**src/rtl/truth_table_sequencer_pkg.sv**
```systemverilog
// Shared state encoding and default parameters for the truth-table sequencer.
package truth_table_sequencer_pkg;

  localparam int DEF_N_IN   = 2;
  localparam int DEF_SETTLE = 1;

  typedef enum logic [1:0] {
    ST_IDLE   = 2'd0,
    ST_SETTLE = 2'd1,
    ST_SAMPLE = 2'd2,
    ST_DONE   = 2'd3
  } state_e;

endpackage

```
**src/rtl/truth_table_sequencer_vec_counter.sv**
```systemverilog
// Vector register for the sweep: synchronous clear, increment enable and an
// all-ones terminal-count flag.
module vec_counter #(
  parameter int W = 2
) (
  input  logic         clk_i,
  input  logic         rst_i,
  input  logic         clr_i,
  input  logic         en_i,
  output logic [W-1:0] cnt_o,
  output logic         tc_o
);

  logic [W-1:0] cnt_q;

  always_ff @(posedge clk_i or posedge rst_i) begin
    if (rst_i)      cnt_q <= '0;
    else if (clr_i) cnt_q <= '0;
    else if (en_i)  cnt_q <= cnt_q + W'(1);
  end

  assign cnt_o = cnt_q;
  assign tc_o  = &cnt_q;

endmodule

```
**src/rtl/truth_table_sequencer.sv**
```systemverilog
// Sweeps vec_out through every input combination, compares two implementations
// of the same boolean function and records mismatches and the first failure.
module truth_table_sequencer
  import truth_table_sequencer_pkg::*;
#(
  parameter int N_IN   = DEF_N_IN,
  parameter int SETTLE = DEF_SETTLE
) (
  input  logic            clk,
  input  logic            reset,
  input  logic            start,
  input  logic            abort,
  output logic [N_IN-1:0] vec_out,
  input  logic            res_a,
  input  logic            res_b,
  output logic            busy,
  output logic            done,
  output logic            pass,
  output logic [N_IN:0]   mismatch_cnt,
  output logic [N_IN-1:0] first_fail_vec,
  output logic            first_fail_valid
);

  localparam int SCW = (SETTLE > 1) ? $clog2(SETTLE) : 1;
  localparam logic [SCW-1:0] SETTLE_LAST = SCW'(SETTLE - 1);

  state_e          state_q, state_d;
  logic [SCW-1:0]  settle_q, settle_d;
  logic [N_IN:0]   mcnt_q, mcnt_d;
  logic [N_IN-1:0] ffvec_q, ffvec_d;
  logic            ffvalid_q, ffvalid_d;
  logic            pass_q, pass_d;

  logic [N_IN-1:0] vec_q;
  logic            vec_tc, vec_clr, vec_en, mis;

  vec_counter #(.W(N_IN)) u_vec (
    .clk_i (clk),
    .rst_i (reset),
    .clr_i (vec_clr),
    .en_i  (vec_en),
    .cnt_o (vec_q),
    .tc_o  (vec_tc)
  );

  assign mis = res_a ^ res_b;

  always_ff @(posedge clk or posedge reset) begin
    if (reset) begin
      state_q   <= ST_IDLE;
      settle_q  <= '0;
      mcnt_q    <= '0;
      ffvec_q   <= '0;
      ffvalid_q <= 1'b0;
      pass_q    <= 1'b0;
    end else begin
      state_q   <= state_d;
      settle_q  <= settle_d;
      mcnt_q    <= mcnt_d;
      ffvec_q   <= ffvec_d;
      ffvalid_q <= ffvalid_d;
      pass_q    <= pass_d;
    end
  end

  always_comb begin
    state_d   = state_q;
    settle_d  = settle_q;
    mcnt_d    = mcnt_q;
    ffvec_d   = ffvec_q;
    ffvalid_d = ffvalid_q;
    pass_d    = pass_q;
    vec_clr   = 1'b0;
    vec_en    = 1'b0;
    unique case (state_q)
      ST_IDLE: begin
        if (start) begin
          state_d   = ST_SETTLE;
          settle_d  = '0;
          mcnt_d    = '0;
          ffvec_d   = '0;
          ffvalid_d = 1'b0;
          pass_d    = 1'b0;
          vec_clr   = 1'b1;
        end
      end
      ST_SETTLE: begin
        if (abort) begin
          state_d = ST_IDLE;
          pass_d  = 1'b0;
          vec_clr = 1'b1;
        end else if (settle_q == SETTLE_LAST) begin
          state_d = ST_SAMPLE;
        end else begin
          settle_d = settle_q + SCW'(1);
        end
      end
      ST_SAMPLE: begin
        // abort wins over the sample, including the final one
        if (abort) begin
          state_d = ST_IDLE;
          pass_d  = 1'b0;
          vec_clr = 1'b1;
        end else begin
          if (mis) begin
            mcnt_d = mcnt_q + (N_IN+1)'(1);
            if (!ffvalid_q) begin
              ffvec_d   = vec_q;
              ffvalid_d = 1'b1;
            end
          end
          if (vec_tc) begin
            state_d = ST_DONE;
            pass_d  = (mcnt_q == '0) && !mis;
          end else begin
            state_d  = ST_SETTLE;
            settle_d = '0;
            vec_en   = 1'b1;
          end
        end
      end
      ST_DONE: state_d = ST_IDLE;
      default: state_d = ST_IDLE;
    endcase
  end

  assign vec_out          = vec_q;
  assign busy             = (state_q != ST_IDLE);
  assign done             = (state_q == ST_DONE);
  assign pass             = pass_q;
  assign mismatch_cnt     = mcnt_q;
  assign first_fail_vec   = ffvec_q;
  assign first_fail_valid = ffvalid_q;

endmodule
```
**config.mk**
```make
export PLATFORM = asap7
export DESIGN_NAME = truth_table_sequencer
export DESIGN_NICKNAME = d
export VERILOG_FILES = /design/src/rtl/truth_table_sequencer_pkg.sv /design/src/rtl/truth_table_sequencer_vec_counter.sv /design/src/rtl/truth_table_sequencer.sv
export SDC_FILE = /design/constraint.sdc
export NUM_CORES = 1
export LEC_CHECK = 0
export BUFFER_PORTS_ARGS = -buffer_cell BUFx2_ASAP7_75t_R
export CORE_ASPECT_RATIO = 0.8
export CORE_MARGIN = 1
export CORE_UTILIZATION = 46
export CORNER = TC
export CTS_BUF_LIST = BUFx8_ASAP7_75t_R
export DETAILED_ROUTE_END_ITERATION = 6
export HOLD_SLACK_MARGIN = 8.0
export MAX_ROUTING_LAYER = M5
export PLACE_DENSITY = 0.7
export SLEW_MARGIN = 15
export SYNTH_ARGS = -nofsm -noshare
export SYNTH_HDL_FRONTEND = slang
export SYNTH_HIERARCHICAL = 1
export SYNTH_MINIMUM_KEEP_SIZE = 0
export SYNTH_SLANG_ARGS = --single-unit
```
**constraint.sdc**
```tcl
# times in ps, capacitances in fF
create_clock -name clk -period 260 [get_ports clk]
set_clock_uncertainty 5 [all_clocks]
set_input_delay 0 -clock clk [delete_from_list [all_inputs] [get_ports clk]]
set_output_delay 0 -clock clk [all_outputs]
set_load 3 [all_outputs]
```
[Yosys cells after proc, flatten, opt, wreduce, memory -nomap -nowiden]
Cells that the tools add are included.
Cells by class
  $add $sub $neg: 3
  equality and inequality tests: 12
  multiplexer cells: 36
  bitwise operators: 1
  reduce and logical (&&, ||, !) cells: 15
Operator list (number)
  2-bit 2-to-1 mux: 11
  1-bit 2-to-1 mux: 15
  2-bit inequality test (second input constant): 7
  5-bit AND reduction: 2
  3-bit 2-to-1 mux: 3
  2-bit one-hot mux with 4 select lines: 1
  4-bit AND reduction: 2
  1-bit one-hot mux with 3 select lines: 2
  3-bit one-hot mux with 2 select lines: 1
  2-bit nonzero test: 3
  2-bit == test (second input constant): 2
  1-bit one-hot mux with 2 select lines: 2
  2-bit one-hot mux with 2 select lines: 1
  2-bit AND reduction: 2
  3-bit by 1-bit adder with 3-bit output (second input constant): 1
  3-bit logical NOT: 1
  3-bit by 2-bit inequality test with 1-bit output (second input constant): 1
  3-bit inequality test (second input constant): 1
  3-bit nonzero test: 1
  2-bit by 1-bit adder with 2-bit output (second input constant): 1
  2-bit by 1-bit == test with 1-bit output (second input constant): 1
  2-bit logical NOT: 1
  2-bit OR reduction: 1
  1-bit adder (second input constant): 1
  3 further kinds: 3
Word-level totals
  register bits after elaboration: 12
  input port bits: 6
  output and inout port bits: 11

[Depth between registers and ports, before layout]
Gate-level depths: netlist of the first run.
  word-level depth: 6
  depth in mapped cells: 6

[Modules after synthesis]
Netlist of the first run, hierarchy kept.
By module, submodules not included
  truth_table_sequencer: instances 1, cells each 65, area an instance 8.500 um^2, seq. area each 3.412 um^2
  vec_counter: instances 1, cells each 13, area an instance 1.633 um^2, seq. area each 0.758 um^2

[Worst setup path after synthesis of the first run]
Ideal clock, no wire load.
  kind: reg-to-reg
  start: reg u_vec.cnt_q[0], in the netlist u_vec/cnt_o[0]
  end: reg u_vec.cnt_q[1], in the netlist u_vec/cnt_o[1]
  setup time: 24.2 ps
  arrival time: 200.3 ps
  data required time: 230.8 ps
  setup slack: 30.5 ps
  stages on the path, launching flop included: 7
  path through: DFFASRHQNx1 -> NOR2x1 -> OR4x1 -> INVx1 -> INVx1 -> OR3x1 -> AOI21x1
On the way
  longest elaborated chain between the ends: 5
  elaborated cells between the ends (all ways): 8
  classes of those cells: add/sub: 1; mux: 5; reduce/logical: 2
RTL lines
  start: declaration: RTL line truth_table_sequencer_vec_counter.sv:14  | logic [W-1:0] cnt_q;
  start signal: assignment: RTL line truth_table_sequencer_vec_counter.sv:19  | else if (en_i) cnt_q <= cnt_q + W'(1);
  2-bit AND reduction: RTL line truth_table_sequencer_vec_counter.sv:23  | assign tc_o = &cnt_q;
  named net vec_tc: RTL line truth_table_sequencer.sv:35  | logic vec_tc, vec_clr, vec_en, mis;
  1-bit 2-to-1 mux: RTL line truth_table_sequencer.sv:112  | if (vec_tc) begin
  1-bit 2-to-1 mux: RTL line truth_table_sequencer.sv:100  | if (abort) begin
  1-bit 2-to-1 mux: RTL line truth_table_sequencer.sv:75  | unique case (state_q)
  named net vec_en: RTL line truth_table_sequencer.sv:35
  2-bit nonzero test (no line)
The timed path passes the listed nets, and every way through them passes these cells. The select of a mux whose other input is x is not followed.
A chain may end at the register's enable or synchronous reset.

[Worst setup path in the final report of the first run]
  start: reg u_vec.cnt_q[1], in the netlist u_vec/cnt_o[1]
  end: reg u_vec.cnt_q[1], in the netlist u_vec/cnt_o[1]
The elaborated chain is that of the path after synthesis.

==> results of run 1 <==
[path summary, 6_finish.rpt]
path                                                    start                            end  slack [ps]  cells after the start
worst max-delay path               u_vec/cnt_o[1]$_DFFE_PP0P_     u_vec/cnt_o[1]$_DFFE_PP0P_          35                      6
max in group asynchronous                               reset    mismatch_cnt[2]$_DFFE_PP0P_         210                      5
worst max register to register     u_vec/cnt_o[1]$_DFFE_PP0P_     u_vec/cnt_o[1]$_DFFE_PP0P_          35                      6
min in group asynchronous                               reset     u_vec/cnt_o[1]$_DFFE_PP0P_          18                      6
worst min-delay path                                    res_a               pass$_DFFE_PP0P_           8                      4
worst min register to register  first_fail_vec[1]$_DFFE_PP0P_  first_fail_vec[1]$_DFFE_PP0P_          63                      2
[stage by stage]
stage,hold slack [ps],worst slack [ps]
after detailed placement,-1.58,30.9
after global routing,9.83,27.5
after global placement,-1.84,35.3
final,8.17,34.5
after CTS,8.08,35.1
after floorplan,-21.0,30.5
[power groups by stage]
stage	Combinational [uW]	Clock [uW]	Sequential (uW)
after floorplan	36.5	0	43.0
after global placement	46.6	0	43.2
after detailed placement	46.8	0	43.2
after CTS	49.4	57.9	42.6
after global routing	51.6	59.9	42.9
final	49.3	58.0	42.6
[sequential cells by signal, indices dropped and copies added (netlist names)]
name              cells
first_fail_vec        2
pass                  1
first_fail_valid      1
state_q               2
u_vec/cnt_o           2
mismatch_cnt          3
[cell usage in the layout, fill, tap and decap left out]
cell / instances
AO22x2: 2
BUFx8: 3
OR4x1: 2
AO221x1: 2
AO21x1: 6
AND5x2: 1
XNOR2x1: 1
AO22x1: 1
OR2x2: 1
NOR2x1: 6
INVx1: 17
DFFASRHQNx1: 11
AND3x1: 4
AO21x2: 1
OR3x1: 1
TIEHIx1: 11
BUFx2: 23
NAND2x1: 1
OA21x2: 2
AND4x1: 3
XOR2x2: 2
OAI21x1: 1
AND2x2: 4
BUFx3: 3
AO32x1: 1
INVx2: 3
AOI21x1: 1
[area by class of cell]
cell class	instances	area [um^2]
fillers	126	7.41
clock inverters	1	0.0437
clock buffers	3	0.525
inverters	19	0.875
multi-input cells	43	4.68
repair buffers	26	1.94
tie cells	11	0.481
flip-flops and latches	11	4.17
well taps	30	0.875
[tightest hold or removal path: stages]
cell and delay [ps]:
BUFx2 16, XNOR2x1 12, AND4x1 18, OA21x2 22
[cell families after synthesis]
kind of cell	share of synthesized area
and+or+nand+nor	0.226
buffers and inverters	0.118
AOI/OAI and AO/OA	0.187
DFF	0.412
xor gates and xnor gates	0.0489
other	0.00863
[routing by layer]
layer	wire, um	GRT usage	up-vias
M6	0	-	0
M1	-	-	312
M2	84	0.131	425
M7	0	-	-
M4	12	0.0191	10
M5	10	0.0304	0
M3	83	0.108	36
[timing repair]
action	in CTS	in global routing
hold buffers	7	0
gates resized for setup	0	0
endpoints found under the hold margin	15	0
==> flow_summary_export.csv, run 1 <==
group,metric,value,unit
critical_path,crit_path_max_incr_delay,68,ps
critical_path,crit_buf_inv,2,
floorplan,start_util,0.483,
critical_path,slowest_stage,"DFFASRHQNx1",
critical_path,end_kind,"register",
critical_path,path_max_fanout,3,
status,status,"finished, final reports clean",
power,power.share.clock,0.387,
sta,rsz0062_at_grt,"false",
logic_synthesis,netlist.area_leader.share,0.412,
cts,h-tree-depth,1,
grt,grt_pass1_wl,319,um
critical_path,cp_common_cell,"INVx1",
routing,drtIter0Drc,4,
grt,grt_max_degree,12,
power,seqPwrFrac,0.284,
logic_synthesis,yosysTopAreaCell,"DFFASRHQNx1",
power,power.total,150,uW
floorplan,dieArea,44.9,um^2
logic_synthesis,ys_warn_count,33,
cts,root_buffer,"BUFx8",
finish,n_antenna_cell,0,
sta,fmax,4430,MHz
logic_synthesis,async_reset_ff_frac,1.00,
sta,worst_pin_slew,77.7,ps
critical_path,critPathTopFamily,"simple AND/OR/NAND/NOR gates",
place,dpl_cell_area,12.5,um^2
floorplan,rows,15,
power,cellPowerDensity,11000,nW/um^2
grt,grt_pass1_vias,761,
cts,path_clk_slew,12,ps
critical_path,cp-start-kind,"register",
finish,final_cell_area,13.6,um^2
finish,final_cells,144,
logic_synthesis,synthDistinctLibCells,26,
logic_synthesis,yosysSeqAreaShare,0.412,
power,power_leakage,0.00995,uW
grt,grt_overflow,0,
critical_path,arrival,246,ps
floorplan,die_width,7.25,um
place,io_buffer_count,16,
routing,firstDrtPassIters,3,
floorplan,pin_count,17,
floorplan,dieHeight,6.20,um
sta,slew_headroom,0.757,
logic_synthesis,avgSynthCellArea,0.130,um^2
power,pwr-share-comb,0.329,
power,p_int,101,uW
place,globalplace.congestion,0.510,
cts,clk_latency,42,ps
grt,gr-usage-all-layers,0.0762,
logic_synthesis,synth_most_common_cell,"INVx1",
place,dp_hpwl,148,um
hold_path,hp-class,"input port to register",
logic_synthesis,syn-cell-area,10.1,um^2
sta,hold_viol,0,
sta,setup_viol,0,
routing,avgViaCountPerCell,5.44,
finish,nNetsFinal,121,
logic_synthesis,synthTopCellsByCount,"INVx1, DFFASRHQNx1, AO21x1, NOR2x1",
routing,route.vias.total,783,
sta,min_period,225,ps
power,p_switching,49.3,uW
critical_path,required,280,ps
finish,fin_util,0.647,
flow_run,drv_cap,0,
place,placed_cells,133,
cts,cts_buffer_depth,2,
logic_synthesis,synth-seq-cells,11,
finish,drive_gt1_frac,0.395,
sta,finalMaxSlewViolations,0,
floorplan,core,21.0,um^2
cts,cts_buffers,3,
routing,drc,0,
routing,routedWlPerCell,1.32,um
critical_path,crit_chain,"NOR2x1 -> OR4x1 -> INVx1 -> INVx1 -> OR3x1 -> AOI21x1",
logic_synthesis,yosys-top-cells-area,"DFFASRHQNx1, INVx1, AO21x1, NOR2x1, AND2x2",
power,vdd_drop_max,4.06,mV
cts,cts_tree,"done",
sta,post-route-period-util,0.867,
power,swShare,0.329,
cts,post-cts-setup-buffers,0,
finish,area_growth,34.1,%
logic_synthesis,syn-instance-count,78,
sta,setup-tns-final,0,ps
logic_synthesis,synth_ff_type,"DFFASRHQNx1",
cts,cts_num_sinks,11,
routing,antenna_left,0,
critical_path,critPathKind,"register to register",
routing,wl,190,um
(Power assumes the default switching activity.)
==> inputs of run 2 (changes only) <==
Settings changed: ABC_AREA set to 1, PLACE_DENSITY 0.7 to 0.69, SLEW_MARGIN 15 to 40.
==> run 2 against run 1 <==
Sequential power is 5.6% higher. Largest cell class unchanged. Critical path depth is 2 higher. Die area is 11% higher.
==> flow_summary_export.csv, run 2 <==
group,metric,value,unit
grt,grt_overflow,0,
logic_synthesis,ys_warn_count,33,
logic_synthesis,synth_adder_area_share,0,
critical_path,r2r_start,"state_q[1]$_DFFE_PP0P_",
place,pre_cts_ws,14.0,ps
place,placed_cells,147,
sta,post-route-period-util,0.948,
cts,cts_tree,"done",
finish,largest_register_ffs,3,
routing,routedWlPerCell,1.30,um
sta,setup-tns-final,0,ps
logic_synthesis,synth-seq-cells,11,
logic_synthesis,syn-cell-area,11.7,um^2
power,power_leakage,0.0115,uW
critical_path,end_kind,"register",
logic_synthesis,yosysTopAreaCell,"DFFASRHQNx1",
finish,final_cells,160,
logic_synthesis,netlist.area_leader.share,0.355,
cts,hold_buffers,9,
sta,fmax,4060,MHz
critical_path,required,292,ps
routing,route.vias.total,851,
critical_path,r2r_cells,8,
logic_synthesis,synth_comb_area_leader,"simple AND/OR/NAND/NOR gates",
critical_path,critPathKind,"register to register",
hold_path,hp-class,"input port to register",
logic_synthesis,synth_xor_area_frac,0.0273,
floorplan,core,24.3,um^2
cts,cts_num_sinks,11,
hold_path,min_to,"first_fail_vec[1]$_DFFE_PP0P_",
routing,drc,0,
cts,path_clk_slew,12,ps
logic_synthesis,yosys-top-cells-area,"DFFASRHQNx1, OAI21x1, NAND2x1, INVx1, NAND3x1",
routing,wl,208,um
grt,grt_max_degree,10,
hold_path,holdCritStartpoint,"start",
floorplan,dieHeight,6.52,um
place,globalplace.congestion,0.496,
status,status,"finished, final reports clean",
cts,post-cts-setup-buffers,0,
floorplan,die_width,7.65,um
cts,cts-resized-gates,0,
hold_path,min_delay_path_depth,5,
logic_synthesis,synthTopCellsByCount,"INVx1, DFFASRHQNx1, OAI21x1",
sta,rsz0062_at_grt,"false",
critical_path,r2r-end,"u_vec/cnt_o[1]$_DFFE_PP0P_",
sta,hold_viol,0,
cts,root_buffer,"BUFx8",
logic_synthesis,synthSimpleGateAreaFrac,0.284,
critical_path,r2r_slack,13,ps
logic_synthesis,synth_ff_type,"DFFASRHQNx1",
finish,seq_area,4.17,um^2
power,power.total,171,uW
sta,min_period,247,ps
routing,antenna_left,0,
sta,worst_pin_slew,81.2,ps
grt,gr-usage-all-layers,0.0726,
finish,fin_util,0.633,
logic_synthesis,async_reset_ff_frac,1.00,
critical_path,path_max_fanout,4,
logic_synthesis,yosysSeqAreaShare,0.355,
finish,fillCellCount,143,
cts,cts_buffers,3,
routing,avgViaCountPerCell,5.32,
finish,nNetsFinal,135,
cts,cts_buffer_depth,2,
logic_synthesis,syn-instance-count,89,
flow_run,drv_cap,0,
place,dp_hpwl,167,um
critical_path,arrival,279,ps
finish,drive_gt1_frac,0.367,
floorplan,start_util,0.484,
grt,grt_pass1_vias,821,
routing,firstDrtPassIters,2,
finish,layout_commonest_cell,"BUFx2",
place,io_buffer_count,16,
cts,clk_latency,43,ps
finish,layout_common_cells,"BUFx2, INVx1, DFFASRHQNx1, TIEHIx1, OAI21x1",
logic_synthesis,synth_most_common_cell,"INVx1",
sta,setup_viol,0,
logic_synthesis,synth_compound_area_frac,0.219,
floorplan,rows,16,
cts,h-tree-depth,1,
power,vdd_drop_max,5.50,mV
sta,setup_ws,13.5,ps
sta,slew_headroom,0.746,
logic_synthesis,synthDistinctLibCells,24,
finish,n_antenna_cell,0,
finish,multi_input_area,6.23,um^2
grt,grt_pass1_wl,348,um
finish,area_growth,30.9,%
sta,finalMaxSlewViolations,0,
critical_path,cp-start-kind,"register",
logic_synthesis,avgSynthCellArea,0.132,um^2
floorplan,pin_count,17,
routing,drtIter0Drc,34,
power,cellPowerDensity,11200,nW/um^2
floorplan,dieArea,49.8,um^2
==> run 2: kinds of logic after synthesis <==
logic type	Yosys count
buffers and inverters	21
flip-flops	11
AO/OA/AOI/OAI	23
AND/OR/NAND/NOR	30
XOR/XNOR	2
other	2
==> run 2: worst max path at each step <==
stage	cells after the start	to	from
after floorplan	8	u_vec/cnt_o[1]$_DFFE_PP0P_	state_q[1]$_DFFE_PP0P_
after global routing	8	u_vec/cnt_o[1]$_DFFE_PP0P_	state_q[1]$_DFFE_PP0P_
after detailed placement	8	u_vec/cnt_o[1]$_DFFE_PP0P_	state_q[1]$_DFFE_PP0P_
after CTS	8	u_vec/cnt_o[1]$_DFFE_PP0P_	state_q[1]$_DFFE_PP0P_
after global placement	6	mismatch_cnt[2]$_DFFE_PP0P_	state_q[1]$_DFFE_PP0P_
final	8	u_vec/cnt_o[1]$_DFFE_PP0P_	state_q[1]$_DFFE_PP0P_
==> run 2: layer usage <==
metal / wire length (um) / track usage / vias up / part of all wire
M6: 0 / - / 0 / 0
M2: 89 / 0.134 / 461 / 0.43
M3: 94 / 0.0983 / 33 / 0.45
M4: 10 / 0.00749 / 14 / 0.048
M1: - / - / 343 / -
M7: 0 / - / - / 0
M5: 14 / 0.0363 / 0 / 0.067
==> run 2: cell type report <==
class	instances	share of cell area
clock inverter	1	0.00285
tie	11	0.0313
sequential	11	0.271
inverter	20	0.0645
multi-input combinational	55	0.405
tap	32	0.0607
timing repair buffer	27	0.130
clock buffer	3	0.0342
==> run 2: power breakdown <==
group / switching (uW) / internal [uW]
Combinational: 40.4 / 26.9
Sequential: 5.92 / 39.1
Clock: 19.3 / 39.7
Total: 65.6 / 106
==> run 2: stage by stage <==
stage / hold slack, ps / cell area, um^2
2_1_floorplan: -21.0 / 12.1
4_1_cts: 9.86 / 15.4
6_report: 9.56 / 15.4
5_1_grt: 15.0 / 15.4
3_3_place_gp: -2.13 / 14.1
3_5_place_dp: -2.07 / 14.1
==> run 2: worst max-delay path, cell delays in order, from the launching register on <==
cell	delay, ps
DFFASRHQNx1	84
NAND2x2	37
INVx2	13
AO21x1	27
INVx1	16
OA21x2	23
INVx1	11
OAI21x1	13
NOR2x2	12
==> inputs of run 3 (changes only) <==
Clock period 260 ps to 280 ps, I/O delays scaled along.
==> run 3 against run 2 <==
Worst hold slack better by 1.2 ps. Register-to-register slack better by 18 ps. Die area stayed put. Highest routed layer unchanged. Maximum frequency is 0.81% lower. Flip-flop and latch count stayed put. Non-clock buffer count is 1 higher. Wire length is 7.2% higher. Via count is 0.24% higher.
==> flow_summary_export.csv, run 3 (synthesis gave the netlist of run 2 again) <==
group,metric,value,unit
routing,drc,0,
power,vdd_drop_max,6.14,mV
floorplan,pin_count,17,
finish,fin_util,0.637,
routing,firstDrtPassIters,3,
finish,final_cells,161,
power,p_switching,61.1,uW
cts,cts_buffers,3,
floorplan,dieHeight,6.52,um
cts,root_buffer,"BUFx8",
finish,n_antenna_cell,0,
finish,multi_input_area,6.23,um^2
cts,hold_buffers,9,
sta,hold_viol,0,
routing,wl,223,um
floorplan,core,24.3,um^2
power,power.share.clock,0.339,
place,pre_cts_ws,31.5,ps
routing,route.vias.total,853,
place,placed_cells,148,
cts,path_clk_slew,12,ps
sta,post-route-period-util,0.888,
flow_run,drv_cap,0,
cts,cts-resized-gates,0,
critical_path,cp-start-kind,"register",
routing,routedWlPerCell,1.39,um
finish,layout_commonest_cell,"BUFx2",
grt,grt_overflow,0,
hold_path,hp-class,"input port to register",
finish,fillCellCount,140,
cts,h-tree-depth,1,
critical_path,critPathKind,"register to register",
sta,fmax,4020,MHz
sta,finalMaxSlewViolations,0,
place,globalplace.congestion,0.511,
critical_path,crit_chain,"NAND2x2 -> INVx2 -> AO21x1 -> INVx1 -> OA21x2 -> INVx1 -> OAI21x1 -> NOR2x2",
power,swShare,0.383,
critical_path,crit_buf_inv,3,
sta,setup-tns-final,0,ps
finish,seq_area,4.17,um^2
grt,grt_use_m3,0.115,
critical_path,crit_path_max_incr_delay,84,ps
critical_path,cp_common_cell,"INVx1",
finish,nNetsFinal,136,
routing,drtIter0Drc,34,
finish,final_cell_area,15.5,um^2
critical_path,arrival,281,ps
floorplan,dieArea,49.8,um^2
finish,drive_gt1_frac,0.372,
grt,grt_pass1_vias,878,
power,cellPowerDensity,10300,nW/um^2
cts,post-cts-setup-buffers,0,
grt,gr-usage-all-layers,0.0788,
sta,setup_viol,0,
critical_path,required,313,ps
floorplan,start_util,0.484,
status,status,"finished, final reports clean",
routing,wl_m4,6,um
grt,grtUsagem2,0.145,
routing,avgViaCountPerCell,5.30,
floorplan,rows,16,
critical_path,slowest_stage,"DFFASRHQNx1",
finish,layout_common_cells,"BUFx2, INVx1, DFFASRHQNx1, TIEHIx1, OAI21x1",
power,seqPwrFrac,0.263,
grt,grt_pass1_wl,379,um
cts,clk_latency,42,ps
finish,area_growth,31.7,%
power,power_leakage,0.0117,uW
routing,antenna_left,0,
power,p_int,98.4,uW
grt,grt_max_degree,10,
sta,rsz0062_at_grt,"false",
cts,cts_num_sinks,11,
sta,worst_pin_slew,86.8,ps
power,pwr-share-comb,0.398,
critical_path,end_kind,"register",
critical_path,path_max_fanout,4,
critical_path,critPathTopFamily,"flip-flops",
sta,slew_headroom,0.729,
place,dp_hpwl,172,um
grt,m4_usage,0.00832,
cts,cts_tree,"done",
sta,min_period,249,ps
routing,wl_m2,97,um
sta,setup_ws,31.4,ps
finish,largest_register_ffs,3,
routing,wl_m3,109,um
grt,gr-max-usage-layer,"M2",
place,dpl_cell_area,14.2,um^2
cts,cts_buffer_depth,2,
place,io_buffer_count,16,
floorplan,die_width,7.65,um
-- run 3: cell count changes in the layout (fill, tap and decap cells not counted) --
cell	previous run	this run
BUFx3	2	3
-- run 3: stage by stage --
| stage | total power, uW | hold WS [ps] |
|---|---|---|
| after floorplan | 93.6 | -21.0 |
| after global placement | 103 | -2.14 |
| after detailed placement | 103 | -2.05 |
| after CTS | 160 | 8.99 |
| after global routing | 166 | 13.1 |
| final | 160 | 10.8 |
-- run 3: power groups by stage --
stage | combinational [uW] | sequential [uW] | clock (uW)
2_1_floorplan | 50.8 | 42.7 | 0
6_report | 63.5 | 41.9 | 54.0
3_3_place_gp | 60.5 | 42.4 | 0
4_1_cts | 63.5 | 41.9 | 54.6
5_1_grt | 66.9 | 42.2 | 56.8
3_5_place_dp | 60.7 | 42.6 | 0
-- run 3: final timing paths --
path	from	to	slack (ps)	cells past startpoint
worst max-delay path	state_q[1]$_DFFE_PP0P_	u_vec/cnt_o[1]$_DFFE_PP0P_	31	8
worst min-delay path	start	first_fail_vec[1]$_DFFE_PP0P_	11	5
worst max register to register	state_q[1]$_DFFE_PP0P_	u_vec/cnt_o[1]$_DFFE_PP0P_	31	8
worst min register to register	pass$_DFFE_PP0P_	pass$_DFFE_PP0P_	61	3
max in group asynchronous	reset	first_fail_vec[0]$_DFFE_PP0P_	223	5
min in group asynchronous	reset	u_vec/cnt_o[1]$_DFFE_PP0P_	22	6
-- run 3: metal layers --
metal  vias to the layer above  part of all wire
M7                           -                 0
M6                           0                 0
M5                           0             0.040
M4                          11             0.027
M3                          30              0.49
M2                         467              0.43
M1                         345                 -
-- run 3: tightest hold or removal path: stages --
cell,delay (ps)
BUFx2,15
INVx1,17
OAI22x1,16
NAND3x1,13
NAND2x1,9
-- run 3: cell type report --
type | count | area share
flip-flops and latches | 11 | 0.270
well taps | 32 | 0.0604
inverters | 20 | 0.0642
clock inverters | 1 | 0.00283
clock buffers | 3 | 0.0340
repair buffers | 28 | 0.135
tie cells | 11 | 0.0311
multi-input cells | 55 | 0.403
